**src/rtl/sqvl_pkg.sv**
```systemverilog
// sqvl_pkg: shared types and defaults for the SQVL square-wave level source.
//   DW      level code width
//   CW      phase-length counter width
//   EN_DLY  cycles from a Dout update to its EN strobe (downstream pipeline depth)
//   sqvl_state_e  FSM states IDLE / HIGH / LOW
//   sqvl_cfg_t    levels, phase lengths and slew step, as held in shadow/active
package sqvl_pkg;

    localparam int DW     = 12;
    localparam int CW     = 16;
    localparam int EN_DLY = 2;

    typedef enum logic [1:0] {
        ST_IDLE = 2'd0,
        ST_HIGH = 2'd1,
        ST_LOW  = 2'd2
    } sqvl_state_e;

    typedef struct packed {
        logic [DW-1:0] hi_level;
        logic [DW-1:0] lo_level;
        logic [CW-1:0] hi_cycles;
        logic [CW-1:0] lo_cycles;
        logic [DW-1:0] slew_step;
    } sqvl_cfg_t;

    // A programmed length of 0 behaves as a one-cycle phase.
    function automatic logic [CW-1:0] eff_len(input logic [CW-1:0] n);
        return (n == '0) ? CW'(1) : n;
    endfunction

    // One slew step toward tgt, clamped so the target is never overshot.
    // Step 0 is a direct jump.
    function automatic logic [DW-1:0] slew_next(input logic [DW-1:0] cur,
                                                input logic [DW-1:0] tgt,
                                                input logic [DW-1:0] step);
        logic [DW-1:0] diff;
        if (step == '0 || cur == tgt) return tgt;
        if (cur < tgt) begin
            diff = tgt - cur;
            return (diff <= step) ? tgt : cur + step;
        end
        diff = cur - tgt;
        return (diff <= step) ? tgt : cur - step;
    endfunction

endpackage

```
**src/rtl/sqvl_en_delay.sv**
```systemverilog
// sqvl_en_delay: DEPTH-stage shift register that delays the level-update
// marker so EN reaches the voltage path together with the Dout value that
// has travelled through its register pipeline.
//   Clock   in  rising-edge clock
//   nReset  in  asynchronous active-low clear (drops pulses in flight)
//   mark_i  in  update marker
//   en_o    out marker delayed by DEPTH cycles
module sqvl_en_delay
    import sqvl_pkg::*;
#(
    parameter int DEPTH = EN_DLY
) (
    input  logic Clock,
    input  logic nReset,
    input  logic mark_i,
    output logic en_o
);

    logic [DEPTH-1:0] sr_q;
    logic [DEPTH-1:0] sr_d;

    always_comb begin
        sr_d    = sr_q << 1;
        sr_d[0] = mark_i;
    end

    always_ff @(posedge Clock or negedge nReset) begin
        if (!nReset) sr_q <= '0;
        else         sr_q <= sr_d;
    end

    assign en_o = sr_q[DEPTH-1];

endmodule

```
**src/rtl/sqvl_level_gen.sv**
```systemverilog
// sqvl_level_gen: square-wave level source for the SQVL voltage path.
// Alternates Dout between the high and low level codes for programmed phase
// lengths and emits an EN strobe EN_DLY cycles after every Dout change.
// New settings go to a shadow copy and reach the active copy only at a
// period start (or immediately while idle), so a period is never glitched.
//
// Handshake: Load is accepted on a rising edge where Ready=1; the inputs are
// captured into shadow and Ready stays low until the commit edge. Load while
// Ready=0 is ignored.
//
// Optional feature macro: SQVL_SLEW_EN -- Dout ramps by SlewStep per cycle
// (each step strobes EN); otherwise Dout jumps and SlewStep is ignored.
//
// Ports:
//   Clock, nReset          clock, asynchronous active-low reset
//   Run                    1 = generate, 0 = park at low level (IDLE)
//   Load / Ready           shadow-load request / acceptance
//   HiLevel, LoLevel       level codes (DW)
//   HiCycles, LoCycles     phase lengths in clocks (CW), 0 behaves as 1
//   SlewStep               ramp step (DW), SQVL_SLEW_EN only
//   Dout, EN, Phase        level code, latch strobe, 1 = high phase
//   DbgState               current FSM state
module sqvl_level_gen
    import sqvl_pkg::*;
(
    input  logic          Clock,
    input  logic          nReset,
    input  logic          Run,
    input  logic          Load,
    output logic          Ready,
    input  logic [DW-1:0] HiLevel,
    input  logic [DW-1:0] LoLevel,
    input  logic [CW-1:0] HiCycles,
    input  logic [CW-1:0] LoCycles,
    input  logic [DW-1:0] SlewStep,
    output logic [DW-1:0] Dout,
    output logic          EN,
    output logic          Phase,
    output sqvl_state_e   DbgState
);

    sqvl_state_e   state_q, state_d;
    logic [CW-1:0] cnt_q, cnt_d;
    sqvl_cfg_t     act_q, act_d;
    sqvl_cfg_t     shd_q, shd_d;
    logic          pend_q, pend_d;
    logic [DW-1:0] dout_q, dout_d;
    logic          phase_q;
    logic          upd_q;
    logic          enter_high;
    logic          commit;
    logic          load_ok;
    logic [DW-1:0] target;

    // Next state and phase counter. Run=0 overrides everything.
    always_comb begin
        state_d    = state_q;
        cnt_d      = cnt_q;
        enter_high = 1'b0;
        if (!Run) begin
            state_d = ST_IDLE;
            cnt_d   = CW'(1);
        end else begin
            case (state_q)
                ST_IDLE: begin
                    state_d    = ST_HIGH;
                    cnt_d      = CW'(1);
                    enter_high = 1'b1;
                end
                ST_HIGH: begin
                    if (cnt_q >= eff_len(act_q.hi_cycles)) begin
                        state_d = ST_LOW;
                        cnt_d   = CW'(1);
                    end else begin
                        cnt_d = cnt_q + CW'(1);
                    end
                end
                ST_LOW: begin
                    if (cnt_q >= eff_len(act_q.lo_cycles)) begin
                        state_d    = ST_HIGH;
                        cnt_d      = CW'(1);
                        enter_high = 1'b1;
                    end else begin
                        cnt_d = cnt_q + CW'(1);
                    end
                end
                default: begin
                    state_d = ST_IDLE;
                    cnt_d   = CW'(1);
                end
            endcase
        end
    end

    // Shadow capture and commit. A Load can only be accepted with pend_q=0,
    // and a commit needs pend_q=1, so a Load arriving at a period start is
    // committed at the following period start.
    always_comb begin
        load_ok = Load && !pend_q;
        commit  = pend_q && ((state_q == ST_IDLE) || enter_high);
        shd_d   = shd_q;
        act_d   = act_q;
        pend_d  = pend_q;
        if (load_ok) begin
            shd_d.hi_level  = HiLevel;
            shd_d.lo_level  = LoLevel;
            shd_d.hi_cycles = HiCycles;
            shd_d.lo_cycles = LoCycles;
            shd_d.slew_step = SlewStep;
            pend_d          = 1'b1;
        end
        if (commit) begin
            act_d  = shd_q;
            pend_d = 1'b0;
        end
    end

    // Dout follows the registered state, so it (and Phase) trail the FSM by
    // one cycle: Run sampled at edge 0 shows HiLevel after edge 1.
    assign target = (state_q == ST_HIGH) ? act_q.hi_level : act_q.lo_level;

`ifdef SQVL_SLEW_EN
    assign dout_d = slew_next(dout_q, target, act_q.slew_step);
`else
    logic unused_slew;
    assign unused_slew = ^act_q.slew_step;
    assign dout_d      = target;
`endif

    always_ff @(posedge Clock or negedge nReset) begin
        if (!nReset) begin
            state_q <= ST_IDLE;
            cnt_q   <= CW'(1);
            act_q   <= '0;
            shd_q   <= '0;
            pend_q  <= 1'b0;
            dout_q  <= '0;
            phase_q <= 1'b0;
            upd_q   <= 1'b0;
        end else begin
            state_q <= state_d;
            cnt_q   <= cnt_d;
            act_q   <= act_d;
            shd_q   <= shd_d;
            pend_q  <= pend_d;
            dout_q  <= dout_d;
            phase_q <= (state_q == ST_HIGH);
            upd_q   <= (dout_d != dout_q);
        end
    end

    sqvl_en_delay #(.DEPTH(EN_DLY)) u_en_delay (
        .Clock  (Clock),
        .nReset (nReset),
        .mark_i (upd_q),
        .en_o   (EN)
    );

    assign Dout     = dout_q;
    assign Phase    = phase_q;
    assign Ready    = !pend_q;
    assign DbgState = state_q;

endmodule

```
**config.mk**
```make
export PLATFORM = asap7
export DESIGN_NAME = sqvl_level_gen
export DESIGN_NICKNAME = d
export VERILOG_FILES = /design/src/rtl/sqvl_pkg.sv /design/src/rtl/sqvl_en_delay.sv /design/src/rtl/sqvl_level_gen.sv
export SDC_FILE = /design/constraint.sdc
export NUM_CORES = 1
export LEC_CHECK = 0
export BUFFER_PORTS_ARGS = -buffer_cell BUFx4_ASAP7_75t_R
export CORE_ASPECT_RATIO = 1.2
export CORE_MARGIN = 3
export CORE_UTILIZATION = 50
export CORNER = TC
export CTS_CLUSTER_DIAMETER = 20
export DETAILED_ROUTE_END_ITERATION = 10
export GPL_TIMING_DRIVEN = 0
export PLACE_DENSITY = 0.71
export SYNTH_ARGS = -nofsm -noshare
export SYNTH_HDL_FRONTEND = slang
export SYNTH_SLANG_ARGS = --single-unit
```
**constraint.sdc**
```tcl
# times in ps, capacitances in fF
create_clock -name Clock -period 644 [get_ports Clock]
set_clock_uncertainty 20 [all_clocks]
set_input_delay 32.2 -clock Clock [delete_from_list [all_inputs] [get_ports Clock]]
set_output_delay 32.2 -clock Clock [all_outputs]
set_load 1 [all_outputs]
```
Word level (Yosys, flattened, before mapping) --
Cells that the tools add are included.
Storage, ports and cells: register bits 147, word-level logic and storage cells 48, input bits 72, output and inout bits 17
Operators by class: add/sub/neg operators 1, equal/unequal tests 5, reduce and logical (&&, ||, !) cells 9, muxes and demuxes 16, $lt $le $gt $ge 2
Operators by type and width (count):
- 2-to-1 mux 16 bit | 5
- >= comparator 16 bit | 2
- zero test 16 bit | 2
- case mux 16 bit (2 select lines) | 1
- adder 16 x 1 -> 16 bit, second input constant | 1
- 2-to-1 mux 12 bit | 1
- inequality test 12 bit | 1
- 2-to-1 mux 2 bit | 3
- inequality test 3 bit, second input constant | 2
- case mux 2 bit (3 select lines) | 1
- 2-to-1 mux 1 bit | 4
- == test 2 x 1 -> 1 bit, second input constant | 1
- == test 2 bit, second input constant | 1
- logical AND 1 bit | 2
- zero test 2 bit | 1
- case mux 1 bit (2 select lines) | 1
- AND reduction 2 bit | 1
- nonzero test 2 bit | 1
- zero test 1 bit | 1
- logical OR 1 bit | 1

Depth between registers and ports, before layout --
Gate-level depths: netlist of run 1.
depth in word-level cells 9, mapped depth 10

Hierarchy --
A second synthesis of run 1 with hierarchy kept.
Unflattened totals: cell total of the unflattened synthesis 1026, area total of the unflattened synthesis 135.040 um2
By module, submodules not included:
- sqvl_level_gen | cells an instance 1021, area an instance 134.092 um2, instances 1
- sqvl_en_delay | cells an instance 5, area an instance 0.948 um2, instances 1

Worst setup path before layout of run 1 --
OpenSTA, ideal clock, no wires.
kind flip-flop to flip-flop, start point reg cnt_q[2], end point reg cnt_q[14], data required time 603.0 ps, setup slack 259.6 ps, arrival 343.5 ps, cell stages (with the launch flop) 8, clock period less this slack 384.4 ps, setup time 21.0 ps, cells stage by stage DFFASRHQNx1 OR5x1 OR3x1 OR3x1 OR5x1 NOR2x1 XNOR2x1 AND3x1
On the way: cells in the longest elaborated chain, start to end 4, elaborated cells between the ends (all ways) 7
RTL lines:
- from (decl) | line sqvl_level_gen.sv:43 | logic [CW-1:0] cnt_q, cnt_d;
- from (signal assigned) | line sqvl_level_gen.sv:142 | cnt_q <= cnt_d;
- adder 16 x 1 -> 16 bit, or another cell as far along | line sqvl_level_gen.sv:75, sqvl_level_gen.sv:84
- 2-to-1 mux 16 bit (on tied branches) | line sqvl_level_gen.sv:79, sqvl_level_gen.sv:71
- case mux 16 bit (2 select lines) (*) | line sqvl_level_gen.sv:64 | case (state_q)
- 2-to-1 mux 16 bit (*) | line sqvl_level_gen.sv:60 | if (!Run) begin
- net cnt_d[14] | line sqvl_level_gen.sv:43
The timed path passes the listed nets; every way through them passes the cells marked *. A chain may end at the register's enable or synchronous reset.

Worst setup path in the final report of run 1 --
start point reg cnt_q[9], end point reg cnt_q[0]
On the way: cells in the longest elaborated chain, start to end 4, elaborated cells between the ends (all ways) 6
RTL lines (line):
- >= comparator 16 bit (on tied branches) | sqvl_level_gen.sv:79, sqvl_level_gen.sv:71
- 2-to-1 mux 16 bit (on tied branches) | sqvl_level_gen.sv:79, sqvl_level_gen.sv:71
- case mux 16 bit (2 select lines) (*) | sqvl_level_gen.sv:64
- 2-to-1 mux 16 bit (*) | sqvl_level_gen.sv:60
- net cnt_d[0] | sqvl_level_gen.sv:43
Marked as above.

==> run_summary.xml, run 1 <==
<?xml version="1.0" encoding="UTF-8"?>
<metrics>
  <group name="die">
    <metric name="coreArea" unit="um^2">202</metric>
    <metric name="dieWidth" unit="um">19.2</metric>
    <metric name="die_height" unit="um">21.8</metric>
    <metric name="number_of_top_level_pins" unit="">89</metric>
    <metric name="fp-row-count" unit="">57</metric>
    <metric name="start_util" unit="%">51.7</metric>
    <metric name="die_area" unit="um^2">419</metric>
  </group>
  <group name="sta">
    <metric name="worst_pin_slew" unit="ps">214</metric>
    <metric name="finalCriticalPeriod" unit="ps">423</metric>
    <metric name="report.final.hold_viol_count" unit="">0</metric>
    <metric name="final_setup_fails" unit="">0</metric>
    <metric name="fmax" unit="MHz">2360</metric>
    <metric name="grt_setup_unrepaired" unit="">no</metric>
    <metric name="timing.slew.headroom" unit="%">33.2</metric>
    <metric name="timing.final.crit_share" unit="%">65.8</metric>
    <metric name="slew_violations" unit="">0</metric>
    <metric name="totalNegativeSetupSlack" unit="ps">0</metric>
  </group>
  <group name="synthesis">
    <metric name="combined_area_of_all_synthesized_cells" unit="um^2">104</metric>
    <metric name="synth.avg_cell_area" unit="um^2">0.163</metric>
    <metric name="synth.area.top_cells" unit="">DFFASRHQNx1 53%, AOI21x1 7.8%, AND3x1 6.7%, XNOR2x2 5.4%, AO21x1 4.9%</metric>
    <metric name="synth_xor_xnor_area_share" unit="%">5.70</metric>
    <metric name="netlist.area_leader.share" unit="%">53.4</metric>
    <metric name="ys_types" unit="">36</metric>
    <metric name="synth_simple_gate_area_share" unit="%">17.3</metric>
    <metric name="yosys_warnings" unit="">1</metric>
    <metric name="synth_compound_area_share" unit="%">18.9</metric>
    <metric name="ys_top_cells_by_count" unit="">147 x DFFASRHQNx1, 80 x AND3x1, 70 x AOI21x1, 59 x AO21x1, 57 x NOR2x1</metric>
    <metric name="cell_type_contributing_the_most_total_cell_area_after_synthesis" unit="">DFFASRHQNx1</metric>
    <metric name="ys_async_sr_fraction" unit="%">100</metric>
    <metric name="synth_cells" unit="">641</metric>
    <metric name="yosys.cell_count.top_type" unit="">DFFASRHQNx1</metric>
    <metric name="dominantRegCellSynth" unit="">DFFASRHQNx1</metric>
    <metric name="synth-seq-cells" unit="">147</metric>
    <metric name="main_combinational_cell_family_by_area_after_synthesis" unit="">compound AO/OA/AOI/OAI gates</metric>
    <metric name="yosys.area_share.adder" unit="%">0.251</metric>
    <metric name="synth-seq-area-share" unit="%">53.4</metric>
  </group>
  <group name="finish">
    <metric name="n_fill_cell" unit="">978</metric>
    <metric name="area_growth" unit="%">35.9</metric>
    <metric name="layout.nets" unit="">1137</metric>
    <metric name="multiInputGateArea" unit="um^2">43.9</metric>
    <metric name="layout.area.seq" unit="um^2">55.7</metric>
    <metric name="drive_gt1_share" unit="%">38.0</metric>
    <metric name="n_antenna_cell" unit="">0</metric>
  </group>
  <group name="critical_path">
    <metric name="critical_path_required" unit="ps">686</metric>
    <metric name="endpoint_kind" unit="">flip-flop</metric>
    <metric name="cp_cell_sequence" unit="">INVx1 &gt; OR2x2 &gt; AND5x1 &gt; OA31x2 &gt; AOI211x1 &gt; AO32x1 &gt; BUFx2 &gt; BUFx3 &gt; NAND3x1</metric>
    <metric name="setup.worst_path.class" unit="">flip-flop to flip-flop</metric>
    <metric name="worst_ep_arrival_time" unit="ps">465</metric>
    <metric name="worstSetupStartpoint" unit="">cnt_q[9]$_DFF_PN0_</metric>
    <metric name="crit_path_max_fanout" unit="">10</metric>
    <metric name="crit_slowest_cell" unit="">DFFASRHQNx1</metric>
    <metric name="setup.worst_path.start_class" unit="">flip-flop</metric>
    <metric name="worstReg2RegStart" unit="">cnt_q[9]$_DFF_PN0_</metric>
    <metric name="slowest_delay" unit="ps">84</metric>
  </group>
  <group name="clock_tree">
    <metric name="clkSlewWorstSetupHoldPaths" unit="ps">17</metric>
    <metric name="cts_tree" unit="">built</metric>
    <metric name="cts_repair_resize_count" unit="">0</metric>
    <metric name="numCtsBuffers" unit="">17</metric>
    <metric name="clock_root_buffer_master" unit="">BUFx4</metric>
    <metric name="worst_skew_pair.late_latency" unit="ps">86</metric>
    <metric name="post-cts-setup-buffer-count" unit="">0</metric>
    <metric name="htreeDepth" unit="">4</metric>
    <metric name="cts_buffer_depth" unit="">2</metric>
    <metric name="cts_num_sinks" unit="">147</metric>
    <metric name="post_cts_hold_buffer_count" unit="">180</metric>
  </group>
  <group name="detailed_routing">
    <metric name="post_drt_via_cell_ratio" unit="">6.52</metric>
    <metric name="antenna_left" unit="">0</metric>
    <metric name="avgRoutedWirePerCell" unit="um">2.02</metric>
    <metric name="totalWireLength" unit="mm">2.41</metric>
    <metric name="initialDrtViolationCount" unit="">136</metric>
    <metric name="drc_errors" unit="">0</metric>
    <metric name="detailedRoute.firstPassIterationCount" unit="">4</metric>
    <metric name="via_count" unit="">7771</metric>
  </group>
  <group name="grt">
    <metric name="grt_max_degree" unit="">56</metric>
    <metric name="grt_usage" unit="%">6.98</metric>
    <metric name="grt_first_pass_wirelength" unit="mm">3.81</metric>
    <metric name="via_count_of_the_first_global_routing_pass" unit="">7518</metric>
    <metric name="grt_overflow" unit="">0</metric>
  </group>
  <group name="power">
    <metric name="ir_drop" unit="mV">2.79</metric>
    <metric name="total_power" unit="mW">1.35</metric>
    <metric name="power.leakage" unit="nW">97.6</metric>
    <metric name="power_per_unit_of_standard_cell_area" unit="mW/mm^2">9490</metric>
  </group>
  <group name="min_path">
    <metric name="hold_class" unit="">input pin to flip-flop</metric>
    <metric name="hold_crit_start" unit="">LoCycles[4]</metric>
  </group>
  <group name="placement">
    <metric name="placement.io_buffers" unit="">75</metric>
    <metric name="detailedPlacementHpwl" unit="mm">1.76</metric>
    <metric name="finalWeightedCongestion" unit="">0.557</metric>
  </group>
  <group name="outcome">
    <metric name="result_of_the_run" unit="">finished, final reports clean</metric>
  </group>
  <group name="job">
    <metric name="cap_viol_max_count" unit="">0</metric>
  </group>
</metrics>
-- state kept, by name, summed over array words and instances (netlist names) --
| register | cells |
|---|---|
| act_q | 56 |
| upd_q | 1 |
| shd_q | 56 |
| u_en_delay.sr_q | 2 |
| Dout | 12 |
| pend_q | 1 |
| cnt_q | 16 |
| DbgState | 2 |
| Phase | 1 |
-- metrics by stage --
stage	util [%]	instance area [um^2]	setup slack [ps]	hold WS, ps	instances
4_1_cts	70.2	142	224	0.538	1190
6_report	70.2	142	221	4.37	1192
2_1_floorplan	-	111	260	-14.5	787
5_1_grt	70.2	142	209	0.226	1192
3_3_place_gp	60.3	122	227	27.5	976
3_5_place_dp	60.7	123	224	27.4	978
-- layout by cell type, fill, tap and decap left out, drive strengths merged, types with 2 or more instances in the layout --
master / count
OA31: 2
XNOR2: 36
OR2: 5
INV: 50
AND5: 2
MAJ: 2
AND4: 17
OAI21: 4
AO32: 3
OA21: 7
AO21: 59
AND2: 12
NAND2: 14
OR3: 6
AOI21: 70
AO211: 2
AO22: 6
DFFASRHQN: 147
CKINVDC: 3
OA211: 9
NOR2: 57
AO221: 2
AND3: 80
OR5: 4
AOI22: 4
OR4: 2
OA22: 3
TIEHI: 147
BUF: 317
-- worst paths after layout --
check | endpoint | depth (start not counted) | slack (ps)
worst max-delay path | cnt_q[0]$_DFF_PN1_ | 9 | 221
worst min-delay path | shd_q[16]$_DFFE_PN0P_ | 5 | 4
worst max register to register | cnt_q[0]$_DFF_PN1_ | 9 | 221
worst min register to register | u_en_delay.sr_q[0]$_DFF_PN0_ | 1 | 27
max in group asynchronous | cnt_q[0]$_DFF_PN1_ | 5 | 481
min in group asynchronous | act_q[36]$_DFFE_PN0P_ | 6 | 21
-- critical path: cells and delay by family, from the launching register on --
kind	cells	cell delay (ps)
buf+inv	3	104
flops	1	84
compound gates	3	96
simple gates	3	93
-- layout make-up --
cell class                 count  share of cell area, %
tie                          147                   4.53
sequential                   147                   39.3
clock inverter                13                   1.54
inverter                      40                   1.23
timing repair buffer         259                   15.4
clock buffer                  19                   2.64
tap                          114                   2.34
multi-input combinational    414                   31.0
buffer                        39                   2.07
-- routing by layer --
layer | vias up | GRT usage, % | routed length (um)
M1 | 2914 | - | -
M2 | 4354 | 13.9 | 802
M3 | 424 | 14.7 | 1250
M4 | 71 | 2.94 | 250
M5 | 6 | 2.38 | 100
M6 | 2 | 0 | 0
M7 | - | 0 | 0
-- cell families (layout without fill, tap and decap cells) --
kind of cell	Yosys count	in the layout
simple gates	200	200
compound gates	175	175
flops	147	147
buf+inv	79	370
xor+xnor	37	37
fa+ha+maj	2	2
other cells	1	147
-- power by group --
part	internal [mW]	total [mW]	switching, mW
registers	0.433	0.557	0.124
logic	0.296	0.526	0.229
clock network	0.136	0.262	0.126
Note: power is estimated with default switching activity, not from simulation.
==> run 2, diff against run 1 <==
PLACE_DENSITY = 0.74   (was 0.71)
clock period = 370 ps   (was 644 ps; I/O delays follow)
==> run 2 against run 1 <==
Effect of this change:
- the run now ends with negative setup slack unresolved
- worst hold slack worse by 3.4 ps
- first-iteration DRC count up 47%
- count of clock-buffer cells in the layout unchanged
- global-route usage up 0.50 points
- critical path depth unchanged
- flip-flop and latch count unchanged
- combinational power up 96%
- clock power up 68%
- die area unchanged
- power up 81%
- register-to-register slack worse by 230 ps
- critical path type unchanged
- critical endpoint is now act_q[37]$_DFFE_PN0P_
- largest cell class unchanged
==> run_summary.xml, run 2 (synthesized netlist as in run 1, its figures left out) <==
<?xml version="1.0" encoding="UTF-8"?>
<metrics>
  <group name="grt">
    <metric name="gr-usage-m4" unit="%">3.03</metric>
    <metric name="grt_max_degree" unit="">58</metric>
    <metric name="grt_overflow" unit="">0</metric>
    <metric name="via_count_of_the_first_global_routing_pass" unit="">7913</metric>
    <metric name="grt_most_used_layer" unit="">M3</metric>
    <metric name="grtUsagem2" unit="%">14.3</metric>
    <metric name="grt_util_m3" unit="%">16.4</metric>
    <metric name="grt_first_pass_wirelength" unit="mm">4.06</metric>
    <metric name="grt_usage" unit="%">7.48</metric>
  </group>
  <group name="die">
    <metric name="start_util" unit="%">51.7</metric>
    <metric name="fp-row-count" unit="">57</metric>
    <metric name="die_area" unit="um^2">419</metric>
    <metric name="die_height" unit="um">21.8</metric>
    <metric name="dieWidth" unit="um">19.2</metric>
    <metric name="coreArea" unit="um^2">202</metric>
    <metric name="number_of_top_level_pins" unit="">89</metric>
  </group>
  <group name="sta">
    <metric name="fmax" unit="MHz">2610</metric>
    <metric name="totalNegativeSetupSlack" unit="ps">-347</metric>
    <metric name="report.final.hold_viol_count" unit="">0</metric>
    <metric name="finalCriticalPeriod" unit="ps">384</metric>
    <metric name="timing.final.crit_share" unit="%">104</metric>
    <metric name="slew_violations" unit="">0</metric>
    <metric name="timing.slew.headroom" unit="%">21.6</metric>
    <metric name="whs" unit="ps">0.955</metric>
    <metric name="worst_pin_slew" unit="ps">251</metric>
    <metric name="postLayoutSetupSlackWorst" unit="ps">-13.8</metric>
    <metric name="final_setup_fails" unit="">60</metric>
    <metric name="grt_setup_unrepaired" unit="">yes</metric>
  </group>
  <group name="detailed_routing">
    <metric name="totalWireLength" unit="mm">2.67</metric>
    <metric name="post_drt_via_cell_ratio" unit="">6.58</metric>
    <metric name="initialDrtViolationCount" unit="">200</metric>
    <metric name="avgRoutedWirePerCell" unit="um">2.08</metric>
    <metric name="drc_errors" unit="">0</metric>
    <metric name="via_count" unit="">8468</metric>
    <metric name="detailedRoute.firstPassIterationCount" unit="">4</metric>
    <metric name="antenna_left" unit="">0</metric>
  </group>
  <group name="critical_path">
    <metric name="setup.worst_path.start_class" unit="">flip-flop</metric>
    <metric name="worstReg2RegStart" unit="">cnt_q[14]$_DFF_PN0_</metric>
    <metric name="crit_path_max_fanout" unit="">10</metric>
    <metric name="critical_path_required" unit="ps">412</metric>
    <metric name="slowest_delay" unit="ps">71</metric>
    <metric name="worstSetupStartpoint" unit="">cnt_q[14]$_DFF_PN0_</metric>
    <metric name="path_delay_family" unit="">simple AND/OR/NAND/NOR gates</metric>
    <metric name="endpoint_kind" unit="">flip-flop</metric>
    <metric name="worstPathBufferInverterCount" unit="">2</metric>
    <metric name="cp_common_cell" unit="">BUFx12f</metric>
    <metric name="worst_ep_arrival_time" unit="ps">426</metric>
    <metric name="crit_slowest_cell" unit="">DFFASRHQNx1</metric>
    <metric name="cp_cell_sequence" unit="">XNOR2x2 &gt; AND4x1 &gt; AND5x1 &gt; OA31x2 &gt; AO211x2 &gt; NAND2x2 &gt; BUFx12f &gt; BUFx12f &gt; AOI21x1</metric>
    <metric name="setup.worst_path.class" unit="">flip-flop to flip-flop</metric>
  </group>
  <group name="clock_tree">
    <metric name="cts_tree" unit="">built</metric>
    <metric name="numCtsBuffers" unit="">17</metric>
    <metric name="htreeDepth" unit="">4</metric>
    <metric name="worst_skew_pair.late_latency" unit="ps">87</metric>
    <metric name="cts_buffer_depth" unit="">2</metric>
    <metric name="clkSlewWorstSetupHoldPaths" unit="ps">17</metric>
    <metric name="cts_num_sinks" unit="">147</metric>
    <metric name="clock_root_buffer_master" unit="">BUFx4</metric>
  </group>
  <group name="power">
    <metric name="power.leakage" unit="nW">112</metric>
    <metric name="ir_drop" unit="mV">4.99</metric>
    <metric name="power_per_unit_of_standard_cell_area" unit="mW/mm^2">16100</metric>
  </group>
  <group name="finish">
    <metric name="drive_gt1_share" unit="%">43.3</metric>
    <metric name="mostFrequentLayoutCell" unit="">BUFx2</metric>
    <metric name="n_fill_cell" unit="">798</metric>
    <metric name="area_growth" unit="%">45.0</metric>
    <metric name="final_core_utilization" unit="%">74.9</metric>
    <metric name="postLayoutCellArea" unit="um^2">151</metric>
    <metric name="n_antenna_cell" unit="">0</metric>
    <metric name="biggestRegsByFlops" unit="">act_q: 56 flops, shd_q: 56 flops, cnt_q: 16 flops</metric>
    <metric name="finalNonFillerCells" unit="">1286</metric>
    <metric name="layout.nets" unit="">1231</metric>
    <metric name="layout_common_cells" unit="">264 x BUFx2, 147 x DFFASRHQNx1, 147 x TIEHIx1, 80 x AND3x1, 76 x BUFx4</metric>
  </group>
  <group name="placement">
    <metric name="dpl-instance-area" unit="um^2">123</metric>
    <metric name="placed_cells_incl_taps" unit="">978</metric>
    <metric name="finalWeightedCongestion" unit="">0.569</metric>
    <metric name="placement.io_buffers" unit="">75</metric>
    <metric name="detailedPlacementHpwl" unit="mm">1.76</metric>
  </group>
  <group name="outcome">
    <metric name="result_of_the_run" unit="">complete, but fails checks</metric>
    <metric name="failed_checks" unit="">negative setup slack</metric>
  </group>
  <group name="min_path">
    <metric name="hold_class" unit="">input pin to flip-flop</metric>
    <metric name="hold_crit_start" unit="">Run</metric>
  </group>
  <group name="job">
    <metric name="cap_viol_max_count" unit="">0</metric>
  </group>
</metrics>
## run 2: worst paths after layout
check                      slack, ps  cells after the start                           end
hold reg to reg                   25                      1  u_en_delay.sr_q[0]$_DFF_PN0_
min in group asynchronous          2                      6         shd_q[19]$_DFFE_PN0P_
max in group asynchronous        244                      5         shd_q[62]$_DFFE_PN0P_
setup reg to reg                 -14                      9         act_q[37]$_DFFE_PN0P_
hold / removal                     1                      5           cnt_q[10]$_DFF_PN0_
setup / recovery                 -14                      9         act_q[37]$_DFFE_PN0P_
## run 2: stage by stage
step,power [mW],setup WS [ps]
after detailed placement,1.77,-36.5
after global placement,1.75,-29.8
after global routing,2.50,-20.9
final,2.43,-13.8
after floorplan,1.59,-14.0
after CTS,2.37,-6.33
## run 2: area by class of cell
cell class / count / area [um^2] / area share, %
Buffer: 38 / 4.34 / 2.87
Clock buffer: 19 / 3.65 / 2.41
Clock inverter: 13 / 2.23 / 1.47
Inverter: 40 / 1.78 / 1.18
Multi-Input combinational cell: 414 / 44.0 / 29.1
Sequential cell: 147 / 55.7 / 36.8
Tap cell: 114 / 3.32 / 2.20
Tie cell: 147 / 6.43 / 4.25
Timing Repair Buffer: 354 / 29.8 / 19.7
## run 2: per-layer routing
metal	vias to the layer above	wire length, um	part of all wire [%]
M7	-	0	0
M6	0	0	0
M5	2	110	4.1
M4	98	291	11
M3	567	1470	55
M2	4699	800	30
M1	3102	-	-
## run 2: power breakdown
group          switching, mW  internal (mW)  total, mW
clock network          0.214          0.226      0.441
registers              0.205          0.754      0.960
logic                  0.444          0.589       1.03
## run 2: worst reg2reg max path, stage delays in order (launching register included)
cell and delay, ps:
DFFASRHQNx1 71, XNOR2x2 35, AND4x1 34, AND5x1 39, OA31x2 32, AO211x2 38, NAND2x2 17, BUFx12f 23
BUFx12f 38, AOI21x1 15
## run 2: what timing repair did
action	CTS	global route
setup endpoints to repair	58	73
setup buffers	28	8
gates cloned	1	4
gates resized for setup	17	22
pin swaps	8	12
hold buffers	209	28
hold endpoints to repair	161	27
